==> src/rtl/mem_stream_pkg.sv <==
// Shared types and constants for the memory stream controller.
package mem_stream_pkg;

  typedef enum logic [2:0] {
    LOAD,
    ISSUE,
    WAIT,
    CAPTURE,
    HOLD
  } state_t;

  localparam int unsigned RD_LATENCY_MAX = 3;
  localparam int unsigned LAT_W          = $clog2(RD_LATENCY_MAX + 1);

  // Word count spans 0..2**addr_width inclusive, so it needs one extra bit.
  function automatic int unsigned count_width(input int unsigned addr_width);
    return addr_width + 1;
  endfunction

endpackage

==> src/rtl/mem_stream_ctrl.sv <==
// Upstream controller for a single-port byte memory: loads a valid/ready byte
// stream into consecutive addresses, then drains the stored words in order
// onto a valid/ready output stream.
module mem_stream_ctrl
  import mem_stream_pkg::*;
#(
  parameter int unsigned ADDR_WIDTH = 9,
  parameter int unsigned DATA_WIDTH = 8,
  parameter int unsigned MEM_DEPTH  = 512,
  parameter int unsigned RD_LATENCY = 1
) (
  input  logic                  clk,
  input  logic                  rst,
  input  logic                  in_valid,
  output logic                  in_ready,
  input  logic [DATA_WIDTH-1:0] in_data,
  input  logic                  start,
  input  logic                  clear,
  output logic                  out_valid,
  input  logic                  out_ready,
  output logic [DATA_WIDTH-1:0] out_data,
  output logic [ADDR_WIDTH:0]   count,
  output logic                  full,
  output logic                  busy,
  output logic                  done,
  output logic                  mem_write,
  output logic                  mem_read,
  output logic [ADDR_WIDTH-1:0] mem_addr,
  output logic [DATA_WIDTH-1:0] mem_wdata,
  input  logic [DATA_WIDTH-1:0] mem_rdata
);

  localparam int unsigned       CNT_W     = count_width(ADDR_WIDTH);
  localparam logic [CNT_W-1:0]  DEPTH_C   = CNT_W'(MEM_DEPTH);
  localparam logic [LAT_W-1:0]  WAIT_LAST = LAT_W'((RD_LATENCY > 1) ? RD_LATENCY - 2 : 0);

  state_t             state, state_nxt;
  logic [CNT_W-1:0]   rd_ptr;
  logic [CNT_W-1:0]   rd_ptr_inc;
  logic [CNT_W-1:0]   count_inc;
  logic [LAT_W-1:0]   lat_cnt;
  logic               accept;
  logic               last_word;

  // A start pulse takes the slot, so no byte may be accepted alongside it.
  assign in_ready   = (state == LOAD) && !full && !start;
  assign accept     = in_valid && in_ready && !clear;
  assign rd_ptr_inc = rd_ptr + CNT_W'(1);
  assign count_inc  = count + CNT_W'(1);
  assign last_word  = (rd_ptr_inc == count);

  // State register.
  always_ff @(posedge clk or posedge rst) begin
    if (rst) state <= LOAD;
    else     state <= state_nxt;
  end

  // Next-state selection for the load/drain sequence.
  always_comb begin
    state_nxt = state;
    case (state)
      LOAD:    if (start && (count != '0)) state_nxt = ISSUE;
      ISSUE:   state_nxt = (RD_LATENCY > 1) ? WAIT : CAPTURE;
      WAIT:    if (lat_cnt == WAIT_LAST) state_nxt = CAPTURE;
      CAPTURE: state_nxt = HOLD;
      HOLD:    if (out_ready) state_nxt = last_word ? LOAD : ISSUE;
      default: state_nxt = LOAD;
    endcase
  end

  // Registered outputs, counters and memory command generation.
  always_ff @(posedge clk or posedge rst) begin
    if (rst) begin
      count     <= '0;
      full      <= 1'b0;
      busy      <= 1'b0;
      done      <= 1'b0;
      out_valid <= 1'b0;
      out_data  <= '0;
      mem_write <= 1'b0;
      mem_read  <= 1'b0;
      mem_addr  <= '0;
      mem_wdata <= '0;
      rd_ptr    <= '0;
      lat_cnt   <= '0;
    end else begin
      mem_write <= 1'b0;
      mem_read  <= 1'b0;
      done      <= 1'b0;
      case (state)
        LOAD: begin
          // start outranks clear; an empty store finishes immediately.
          if (start) begin
            if (count == '0) begin
              done <= 1'b1;
            end else begin
              busy     <= 1'b1;
              rd_ptr   <= '0;
              mem_read <= 1'b1;
              mem_addr <= '0;
            end
          end else if (clear) begin
            count <= '0;
            full  <= 1'b0;
          end else if (accept) begin
            mem_write <= 1'b1;
            mem_addr  <= count[ADDR_WIDTH-1:0];
            mem_wdata <= in_data;
            count     <= count_inc;
            full      <= (count_inc == DEPTH_C);
          end
        end
        ISSUE:   lat_cnt <= '0;
        WAIT:    lat_cnt <= lat_cnt + LAT_W'(1);
        CAPTURE: begin
          out_data  <= mem_rdata;
          out_valid <= 1'b1;
        end
        HOLD: begin
          if (out_ready) begin
            out_valid <= 1'b0;
            rd_ptr    <= rd_ptr_inc;
            if (last_word) begin
              done <= 1'b1;
              busy <= 1'b0;
            end else begin
              mem_read <= 1'b1;
              mem_addr <= rd_ptr_inc[ADDR_WIDTH-1:0];
            end
          end
        end
        default: ;
      endcase
    end
  end

endmodule

==> config.mk <==
export PLATFORM = ihp-sg13g2
export DESIGN_NAME = mem_stream_ctrl
export DESIGN_NICKNAME = d
export VERILOG_FILES = /design/src/rtl/mem_stream_pkg.sv /design/src/rtl/mem_stream_ctrl.sv
export SDC_FILE = /design/constraint.sdc
export NUM_CORES = 1
export LEC_CHECK = 0
export BUFFER_PORTS_ARGS = -buffer_cell sg13g2_buf_2
export CAP_MARGIN = 5
export CORE_MARGIN = 20
export CORE_UTILIZATION = 45
export DETAILED_ROUTE_END_ITERATION = 8
export PLACE_DENSITY_LB_ADDON = 0.08
export SLEW_MARGIN = 30
export SYNTH_ARGS = -nofsm -noshare
export SYNTH_HDL_FRONTEND = slang
export SYNTH_SLANG_ARGS = --single-unit
==> constraint.sdc <==
create_clock -name clk -period 1.48 [get_ports clk]
set_clock_uncertainty 0.15 [all_clocks]
set_input_delay 0.148 -clock clk [delete_from_list [all_inputs] [get_ports clk]]
set_output_delay 0.148 -clock clk [all_outputs]
set_load 0.02 [all_outputs]
==> ihp-sg13g2_excerpts/config.mk <==
# Some lines of ihp-sg13g2/config.mk
# A value set with ?= is a default, which the design's own settings replace.
export DONT_USE_CELLS += \
sg13g2_lgcp_1 \
sg13g2_sighold \
sg13g2_slgcp_1 \
sg13g2_dfrbp_2
export MIN_ROUTING_LAYER    ?= Metal2
export MAX_ROUTING_LAYER    ?= Metal5
==> ihp-sg13g2_excerpts/tech.lef <==
# Some lines of ihp-sg13g2/lef/sg13g2_tech.lef
LAYER Metal2
  TYPE ROUTING ;
  DIRECTION VERTICAL ;
  PITCH 0.48 ;
  WIDTH 0.20 ;
END Metal2
LAYER Metal3
  TYPE ROUTING ;
  DIRECTION HORIZONTAL ;
  PITCH 0.42 ;
  WIDTH 0.20 ;
END Metal3
LAYER Metal4
  TYPE ROUTING ;
  DIRECTION VERTICAL ;
  PITCH 0.48 ;
  WIDTH 0.20 ;
END Metal4
LAYER Metal5
  TYPE ROUTING ;
  DIRECTION HORIZONTAL ;
  PITCH 0.42 ;
  WIDTH 0.20 ;
END Metal5
# Some lines of ihp-sg13g2/lef/sg13g2_stdcell.lef
SITE CoreSite
  CLASS CORE ;
  SIZE 0.48 BY 3.78 ;
END CoreSite
==> ihp-sg13g2_excerpts/setRC.tcl <==
# Some lines of ihp-sg13g2/setRC.tcl
# kohm/um and pF/um, for estimates until the routed wires are extracted.
set_layer_rc -layer Metal2 -resistance 2.53519E-03 -capacitance 1.69121E-04
set_layer_rc -layer Metal3 -resistance 1.54329E-03 -capacitance 1.82832E-04
set_layer_rc -layer Metal4 -resistance 6.31424E-04 -capacitance 1.66454E-04
set_layer_rc -layer Metal5 -resistance 6.84051E-04 -capacitance 8.57431E-05
set_wire_rc -signal -resistance 2.07259E-03 -capacitance 1.73072E-04
set_wire_rc -clock -resistance 2.48603E-03 -capacitance 1.44812E-04
==> ihp-sg13g2_excerpts/cells.lib <==
/* Parts of the Liberty data used for synthesis and timing (excerpt, values as in the source).
   Cells: for some kinds of gate, the type with the most instances after synthesis. Some cells of
   the worst setup path after synthesis are included. Delay tables are given for some arcs of that
   path, cut to the rows and columns near its slews and loads. Where several tables fit an arc's
   edges, the slowest sets its delay; tables that set no delay on this path are left out. Other
   cells, attributes and tables are omitted. */
/* ihp-sg13g2/lib/sg13g2_stdcell_typ_1p20V_25C.lib */
library (sg13g2_stdcell_typ_1p20V_25C) {
  delay_model : table_lookup;
  capacitive_load_unit (1,pf);
  leakage_power_unit : "1pW";
  time_unit : "1ns";
  voltage_unit : "1V";
  nom_temperature : 25;
  nom_voltage : 1.2;
  operating_conditions (sg13g2_stdcell_typ_1p20V_25C) {
    process : 1;
    temperature : 25;
    voltage : 1.2;
  }
  lu_table_template (TIMING_DELAY_7x7ds1) {
    variable_1 : input_net_transition;
    variable_2 : total_output_net_capacitance;
  }
  cell (sg13g2_a221oi_1) {
    area : 14.5152;
    pin (Y) {
      direction : "output";
      function : "!((A1*A2)+(B1*B2)+C1)";
      timing () {
        related_pin : "B2";
        timing_sense : negative_unate;
        timing_type : combinational;
        when : "(A1 * !A2 * B1 * !C1)";
        cell_fall (TIMING_DELAY_7x7ds1) {
          index_1 ("0.0186, 0.0966");
          index_2 ("0.001, 0.0234, 0.039");
          values ( \
            "0.0498867, 0.144557, 0.208951", \
            "0.0800068, 0.18212, 0.247017" \
          );
        }
      }
    }
    pin (A1) {
      direction : "input";
      capacitance : 0.00296655;
    }
    pin (A2) {
      direction : "input";
      capacitance : 0.00300247;
    }
    pin (B1) {
      direction : "input";
      capacitance : 0.00292453;
    }
    pin (B2) {
      direction : "input";
      capacitance : 0.00302059;
    }
    pin (C1) {
      direction : "input";
      capacitance : 0.0028559;
    }
  }
  cell (sg13g2_buf_8) {
    area : 23.5872;
    pin (X) {
      direction : "output";
      function : "A";
      timing () {
        related_pin : "A";
        timing_sense : positive_unate;
        timing_type : combinational;
        cell_rise (TIMING_DELAY_7x7ds1) {
          index_1 ("0.0186, 0.0966, 0.174");
          index_2 ("0.001, 0.1872, 0.312");
          values ( \
            "0.0558704, 0.128711, 0.172578", \
            "0.0936785, 0.167695, 0.211413", \
            "0.118276, 0.194256, 0.23788" \
          );
        }
      }
    }
    pin (A) {
      direction : "input";
      capacitance : 0.00856578;
    }
  }
  cell (sg13g2_dfrbpq_1) {
    area : 48.9888;
    cell_leakage_power : 510.516;
    pin (Q) {
      direction : "output";
      function : "IQ";
    }
    pin (CLK) {
      direction : "input";
      capacitance : 0.00276968;
    }
    pin (D) {
      direction : "input";
      capacitance : 0.00141962;
    }
    pin (RESET_B) {
      direction : "input";
      capacitance : 0.00508666;
    }
    ff (IQ,IQN) {
      clear : "RESET_B'";
      clocked_on : "CLK";
      next_state : "D";
    }
  }
  cell (sg13g2_nand2_1) {
    area : 7.2576;
    cell_leakage_power : 81.2456;
    pin (Y) {
      direction : "output";
      function : "!(A*B)";
    }
    pin (A) {
      direction : "input";
      capacitance : 0.00288593;
    }
    pin (B) {
      direction : "input";
      capacitance : 0.00297812;
    }
  }
  cell (sg13g2_nor2_1) {
    area : 7.2576;
    cell_leakage_power : 82.9235;
    pin (Y) {
      direction : "output";
      function : "!(A+B)";
    }
    pin (A) {
      direction : "input";
      capacitance : 0.00304068;
    }
    pin (B) {
      direction : "input";
      capacitance : 0.00291906;
    }
  }
  cell (sg13g2_o21ai_1) {
    area : 9.072;
    cell_leakage_power : 126.64;
    pin (Y) {
      direction : "output";
      function : "!((A1+A2)*B1)";
      timing () {
        related_pin : "A2";
        timing_sense : negative_unate;
        timing_type : combinational;
        cell_rise (TIMING_DELAY_7x7ds1) {
          index_1 ("0.0186, 0.0966");
          index_2 ("0.001, 0.0234");
          values ( \
            "0.0584838, 0.216364", \
            "0.0878974, 0.251992" \
          );
        }
      }
    }
    pin (A1) {
      direction : "input";
      capacitance : 0.00337155;
    }
    pin (A2) {
      direction : "input";
      capacitance : 0.0033406;
    }
    pin (B1) {
      direction : "input";
      capacitance : 0.00320963;
    }
  }
  cell (sg13g2_or4_1) {
    area : 14.5152;
    pin (X) {
      direction : "output";
      function : "(A+B+C+D)";
      timing () {
        related_pin : "B";
        timing_sense : positive_unate;
        timing_type : combinational;
        cell_fall (TIMING_DELAY_7x7ds1) {
          index_1 ("0.0966, 0.174");
          index_2 ("0.001, 0.0234");
          values ( \
            "0.207851, 0.294941", \
            "0.227657, 0.315357" \
          );
        }
      }
    }
    pin (A) {
      direction : "input";
      capacitance : 0.00258785;
    }
    pin (B) {
      direction : "input";
      capacitance : 0.00249715;
    }
    pin (C) {
      direction : "input";
      capacitance : 0.00246439;
    }
    pin (D) {
      direction : "input";
      capacitance : 0.00238229;
    }
  }
  cell (sg13g2_xnor2_1) {
    area : 14.5152;
    pin (Y) {
      direction : "output";
      function : "!(A^B)";
      timing () {
        related_pin : "B";
        timing_sense : positive_unate;
        timing_type : combinational;
        when : "A";
        cell_rise (TIMING_DELAY_7x7ds1) {
          index_1 ("0.0186, 0.0966");
          index_2 ("0.001, 0.0234");
          values ( \
            "0.0680719, 0.134896", \
            "0.100331, 0.168662" \
          );
        }
      }
    }
    pin (A) {
      direction : "input";
      capacitance : 0.00562179;
    }
    pin (B) {
      direction : "input";
      capacitance : 0.00508831;
    }
  }
}
The excerpt's cells in the synthesized netlist
Instances and area: dfrbpq_1 (count 56, total area 2743.4 sq um); o21ai_1 (count 41, total area 372.0 sq um); nand2_1 (count 34, total area 246.8 sq um); nor2_1 (count 25, total area 181.4 sq um); xnor2_1 (count 10, total area 145.2 sq um); buf_8 (count 4, total area 94.3 sq um); a221oi_1 (count 4, total area 58.1 sq um); or4_1 (count 2, total area 29.0 sq um); types not in the excerpt (23) (count 157, total area 1758.1 sq um); total (count 333, total area 5628.2 sq um).

Cell delays on the worst setup path before layout
OpenSTA, ideal clock, no wires.

Path type: register -> register. Launch clock arrival: 0.0000 ns.

Arcs: dfrbpq_1 (arc CLK to Q, edges rise to rise, input slew 0.0000 ns, load 0.0173 pF, cell delay 0.1948 ns, arrival at the output 0.1948 ns); buf_16 (arc A to X, edges rise to rise, input slew 0.0798 ns, load 0.0341 pF, cell delay 0.0922 ns, arrival at the output 0.2870 ns); and4_1 (arc C to X, edges rise to rise, input slew 0.0252 ns, load 0.0087 pF, cell delay 0.1667 ns, arrival at the output 0.4537 ns); buf_8 (arc A to X, edges rise to rise, input slew 0.0608 ns, load 0.0226 pF, cell delay 0.0848 ns, arrival at the output 0.5386 ns); xnor2_1 (arc B to Y, edges rise to rise, input slew 0.0267 ns, load 0.0062 pF, cell delay 0.0869 ns, arrival at the output 0.6255 ns); a221oi_1 (arc B2 to Y, edges rise to fall, input slew 0.0830 ns, load 0.0082 pF, cell delay 0.1072 ns, arrival at the output 0.7327 ns); or4_1 (arc B to X, edges fall to fall, input slew 0.0968 ns, load 0.0059 pF, cell delay 0.2270 ns, arrival at the output 0.9597 ns); o21ai_1 (arc A2 to Y, edges fall to rise, input slew 0.0514 ns, load 0.0039 pF, cell delay 0.0914 ns, arrival at the output 1.0510 ns); buf_4 (arc A to X, edges rise to rise, input slew 0.0791 ns, load 0.0260 pF, cell delay 0.1239 ns, arrival at the output 1.1749 ns); a21o_1 (arc A2 to X, edges rise to rise, input slew 0.0449 ns, load 0.0014 pF, cell delay 0.0972 ns, arrival at the output 1.2721 ns).

Arrival time: 1.2721 ns. Data required time: 1.2130 ns. Slack: -0.0591 ns.

==> results_tabular.tex <==
\begin{tabular}{lr}
\hline
Metric & Value \\
\hline
\multicolumn{2}{l}{\textbf{GRT}} \\
\quad Total global-route track usage & 7.35\% \\
\quad Total congestion overflow after global routing & 0 \\
\quad First-pass GRT wire length & 19,400 um \\
\quad Initial antenna violation count & 0 \\
\quad Maximum number of pins on one net before global-route repair & 9 \\
\quad Number of global-route vias before repair & 3,002 \\
\multicolumn{2}{l}{\textbf{STA}} \\
\quad Measured slew at the worst slew-check pin & 0.252 ns \\
\quad Fraction of the cycle the final worst path needs & 108\% \\
\quad Normalized max-slew margin & 89.9\% \\
\quad Hold Vio Cnt, Final & 0 \\
\quad Number of failing setup endpoints in the final timing report & 12 \\
\quad Clock period minus worst slack & 1.60 ns \\
\quad Max-slew violation total from the final report & 0 \\
\quad Number of max-fanout violations in the final report & 0 \\
\quad Final worst setup slack & -0.118 ns \\
\quad Unrepaired setup endpoints after global routing & yes \\
\quad Fmax & 626 MHz \\
\quad Sum of negative setup slack & -1.02 ns \\
\multicolumn{2}{l}{\textbf{Worst setup path}} \\
\quad Kind of capture point of the worst setup path & flip-flop \\
\quad Arrival time reported for the critical path endpoint & 1.57 ns \\
\quad Register-to-Register Setup Slack & -0.12 ns \\
\quad Nature of the critical path startpoint & flip-flop \\
\quad Count of cells along the worst register-to-register path & 9 \\
\quad Terminus of the critical flop-to-flop path & mem\_addr[5] \\
\quad Maximum fanout count along the critical path & 8 \\
\quad Critical path start-end classification & flip-flop to flip-flop \\
\quad Worst setup path end & mem\_addr[5] \\
\quad R2R Path Start & rd\_ptr[0] \\
\quad Critical Path Start & rd\_ptr[0] \\
\quad Worst path required time & 1.45 ns \\
\multicolumn{2}{l}{\textbf{Floorplanning}} \\
\quad Height of the die & 152 um \\
\quad Well-Tap Cells & 0 \\
\quad Area of the core & 11,800 um\^{}2 \\
\quad Die ar. & 23,100 um\^{}2 \\
\quad Die W & 152 um \\
\quad Cell row count & 28 \\
\quad Effective utilization at floorplan & 47.8\% \\
\quad \# IOs & 64 \\
\multicolumn{2}{l}{\textbf{Final layout}} \\
\quad Layout cell share with drive strength beyond 1 & 22.6\% \\
\quad Commonest cells after routing, fill and taps aside & 94 x buf\_1, 81 x buf\_2, 47 x dfrbpq\_1, 41 x o21ai\_1, 34 x nand2\_1 \\
\quad Final core utilization & 62.2\% \\
\quad Final net count & 531 \\
\quad Area growth from synthesis to final layout & 30.2\% \\
\quad Antenna Diode Count & 0 \\
\quad Most common library cell in the layout ignoring fill and taps & buf\_1 \\
\multicolumn{2}{l}{\textbf{Clock tree}} \\
\quad Clock tree buffer depth & 2 \\
\quad Clock transition at the registers of the reported paths & 0.06 ns \\
\quad Cell at the root of the clock tree & buf\_4 \\
\quad Number of buffers inserted during clock tree synthesis & 9 \\
\quad H-tree depth & 3 \\
\quad Skew-Pair Late Insertion Delay & 0.24 ns \\
\quad Clk sink count & 56 \\
\quad CTS tree & built \\
\multicolumn{2}{l}{\textbf{Place}} \\
\quad Port Buffer Count & 63 \\
\quad Routability Congestion & 0.509 \\
\quad Post-detail-place hpwl & 9400 um \\
\multicolumn{2}{l}{\textbf{Drt}} \\
\quad Average via count per standard cell & 5.68 \\
\quad Drc violations & 0 \\
\quad Post-route ant nets & 0 \\
\quad Routed WL & 12,600 um \\
\quad Metal3 WL post-DR & 5310 um \\
\quad DR vias & 2,918 \\
\quad Number of optimization iterations in the first detailed-route pass & 4 \\
\quad DR WL Metal4 & 292 um \\
\quad Drt wl/cell & 24.4 um \\
\quad Number of DRC markers after the initial detailed-route iteration & 138 \\
\quad DRT Metal2 WL & 6910 um \\
\multicolumn{2}{l}{\textbf{Logic synthesis}} \\
\quad Post-synthesis sequential element count & 56 \\
\quad Syn avg cell area & 16.9 um\^{}2 \\
\quad Sequential fraction of the synthesis area & 48.7\% \\
\quad Post-synthesis instance area & 5630 um\^{}2 \\
\quad Top\_reg\_cell synth & dfrbpq\_1 \\
\quad Post-synthesis net count & 355 \\
\quad Yosys synthesis warning count & 1 \\
\quad Number of distinct library cells after synthesis & 31 \\
\quad Gate count of the mapped netlist & 333 \\
\multicolumn{2}{l}{\textbf{Job}} \\
\quad Max\_cap viols & 0 \\
\multicolumn{2}{l}{\textbf{Outcome}} \\
\quad Violated checks & negative setup slack \\
\quad Outcome & complete, but fails checks \\
\multicolumn{2}{l}{\textbf{Min path}} \\
\quad Type of the worst min-delay path & primary input to async pin \\
\multicolumn{2}{l}{\textbf{Power}} \\
\quad Leakage power of the design & 0.321 uW \\
\quad Peak ir drop on the vdd network & 11.4 mV \\
\quad Total power per unit cell area & 693 nW/um\^{}2 \\
\hline
\end{tabular}
==> kinds of logic (layout without fill, tap and decap cells) <==
group / after synthesis / in the layout / share of synthesized area [%]
flops: 56 / 56 / 48.7
xor+xnor: 22 / 22 / 5.67
simple gates: 131 / 131 / 20.7
compound gates: 70 / 70 / 12.5
buf+inv: 37 / 218 / 6.90
mux: 17 / 17 / 5.48
==> through the flow <==
stage                     cell area [um^2]  total power [uW]  hold WS [ns]  cells  setup WS (ns)
after CTS                             7260              5080       0.00866    511        -0.0894
after floorplan                       5660              3830        0.0806    333        -0.0281
after detailed placement              6640              4380         0.134    463         -0.170
final                                 7330              5080        0.0197    514         -0.118
after global routing                  7330              5340        0.0107    514         -0.216
after global placement                6640              4350         0.131    463         -0.125
==> flip-flops by register name, indices dropped and copies added (netlist names), 2 cells and up <==
| name | cells |
|---|---|
| count | 10 |
| rd_ptr | 10 |
| mem_addr | 9 |
| mem_wdata | 8 |
| out_data | 8 |
| state | 3 |
| lat_cnt | 2 |
==> Yosys cell counts (2+ instances only) <==
cell	number	area, um^2
nor2b_1	10	90.7
dfrbpq_1	56	2740
xnor2_1	10	145
a22oi_1	2	21.7
or2_1	5	45.4
buf_2	8	72.6
nand4_1	6	65.3
nand3_1	16	145
nor4_1	6	65.3
and2_1	7	63.5
buf_8	4	94.3
and4_1	5	72.6
inv_1	11	59.9
nor3_1	5	45.4
mux2_1	17	308
nand2_1	34	247
a21oi_1	11	99.8
nor2_1	25	181
a21o_1	12	152
xor2_1	12	174
buf_1	10	72.6
nand2b_1	6	54.4
buf_4	3	43.5
a221oi_1	4	58.1
or4_1	2	29.0
o21ai_1	41	372
==> worst min-delay path by stage <==
stage,end,slack [ns],cells after the start
after floorplan,state[2],0.08,1
after global placement,mem_addr[0],0.13,2
after detailed placement,mem_addr[0],0.13,2
after CTS,mem_write,0.009,2
after global routing,mem_write,0.01,2
final,mem_write,0.02,2
==> per-layer routing <==
layer | global-route usage [%] | vias up | share of wire [%]
Metal5 | 0 | - | 0.44
Metal4 | 0 | 7 | 2.3
Metal3 | 11.3 | 50 | 42
Metal2 | 19.0 | 1316 | 55
Metal1 | - | 1545 | -
==> power breakdown <==
part / internal [uW] / switching [uW] / total [uW]
Sequential: 2580 / 154 / 2740
Combinational: 800 / 918 / 1720
Clock: 278 / 347 / 625
Total: 3660 / 1420 / 5080
==> critical path, cell delays in order, from the launching register on <==
cell      delay, ns
dfrbpq_2       0.20
buf_2          0.08
nand4_1        0.12
buf_2          0.12
nor4_2         0.10
a221oi_1       0.09
or4_1          0.24
o21ai_1        0.12
buf_2          0.14
a21o_1         0.12
==> cell type report <==
| type | count | area [um^2] |
|---|---|---|
| fill | 646 | 4460 |
| timing repair buffer | 191 | 1770 |
| sequential | 56 | 2760 |
| inverter | 11 | 61.7 |
| multi-input combinational | 240 | 2560 |
| clock buffer | 16 | 181 |
==> what timing repair did <==
item,4_1_cts,5_1_grt
setup endpoints to repair,13,33
hold endpoints to repair,19,0
hold buffers,18,0
gates resized for setup,11,13
pin swaps,22,12
setup buffers,14,3
Note: power is estimated with default switching activity, not from simulation.
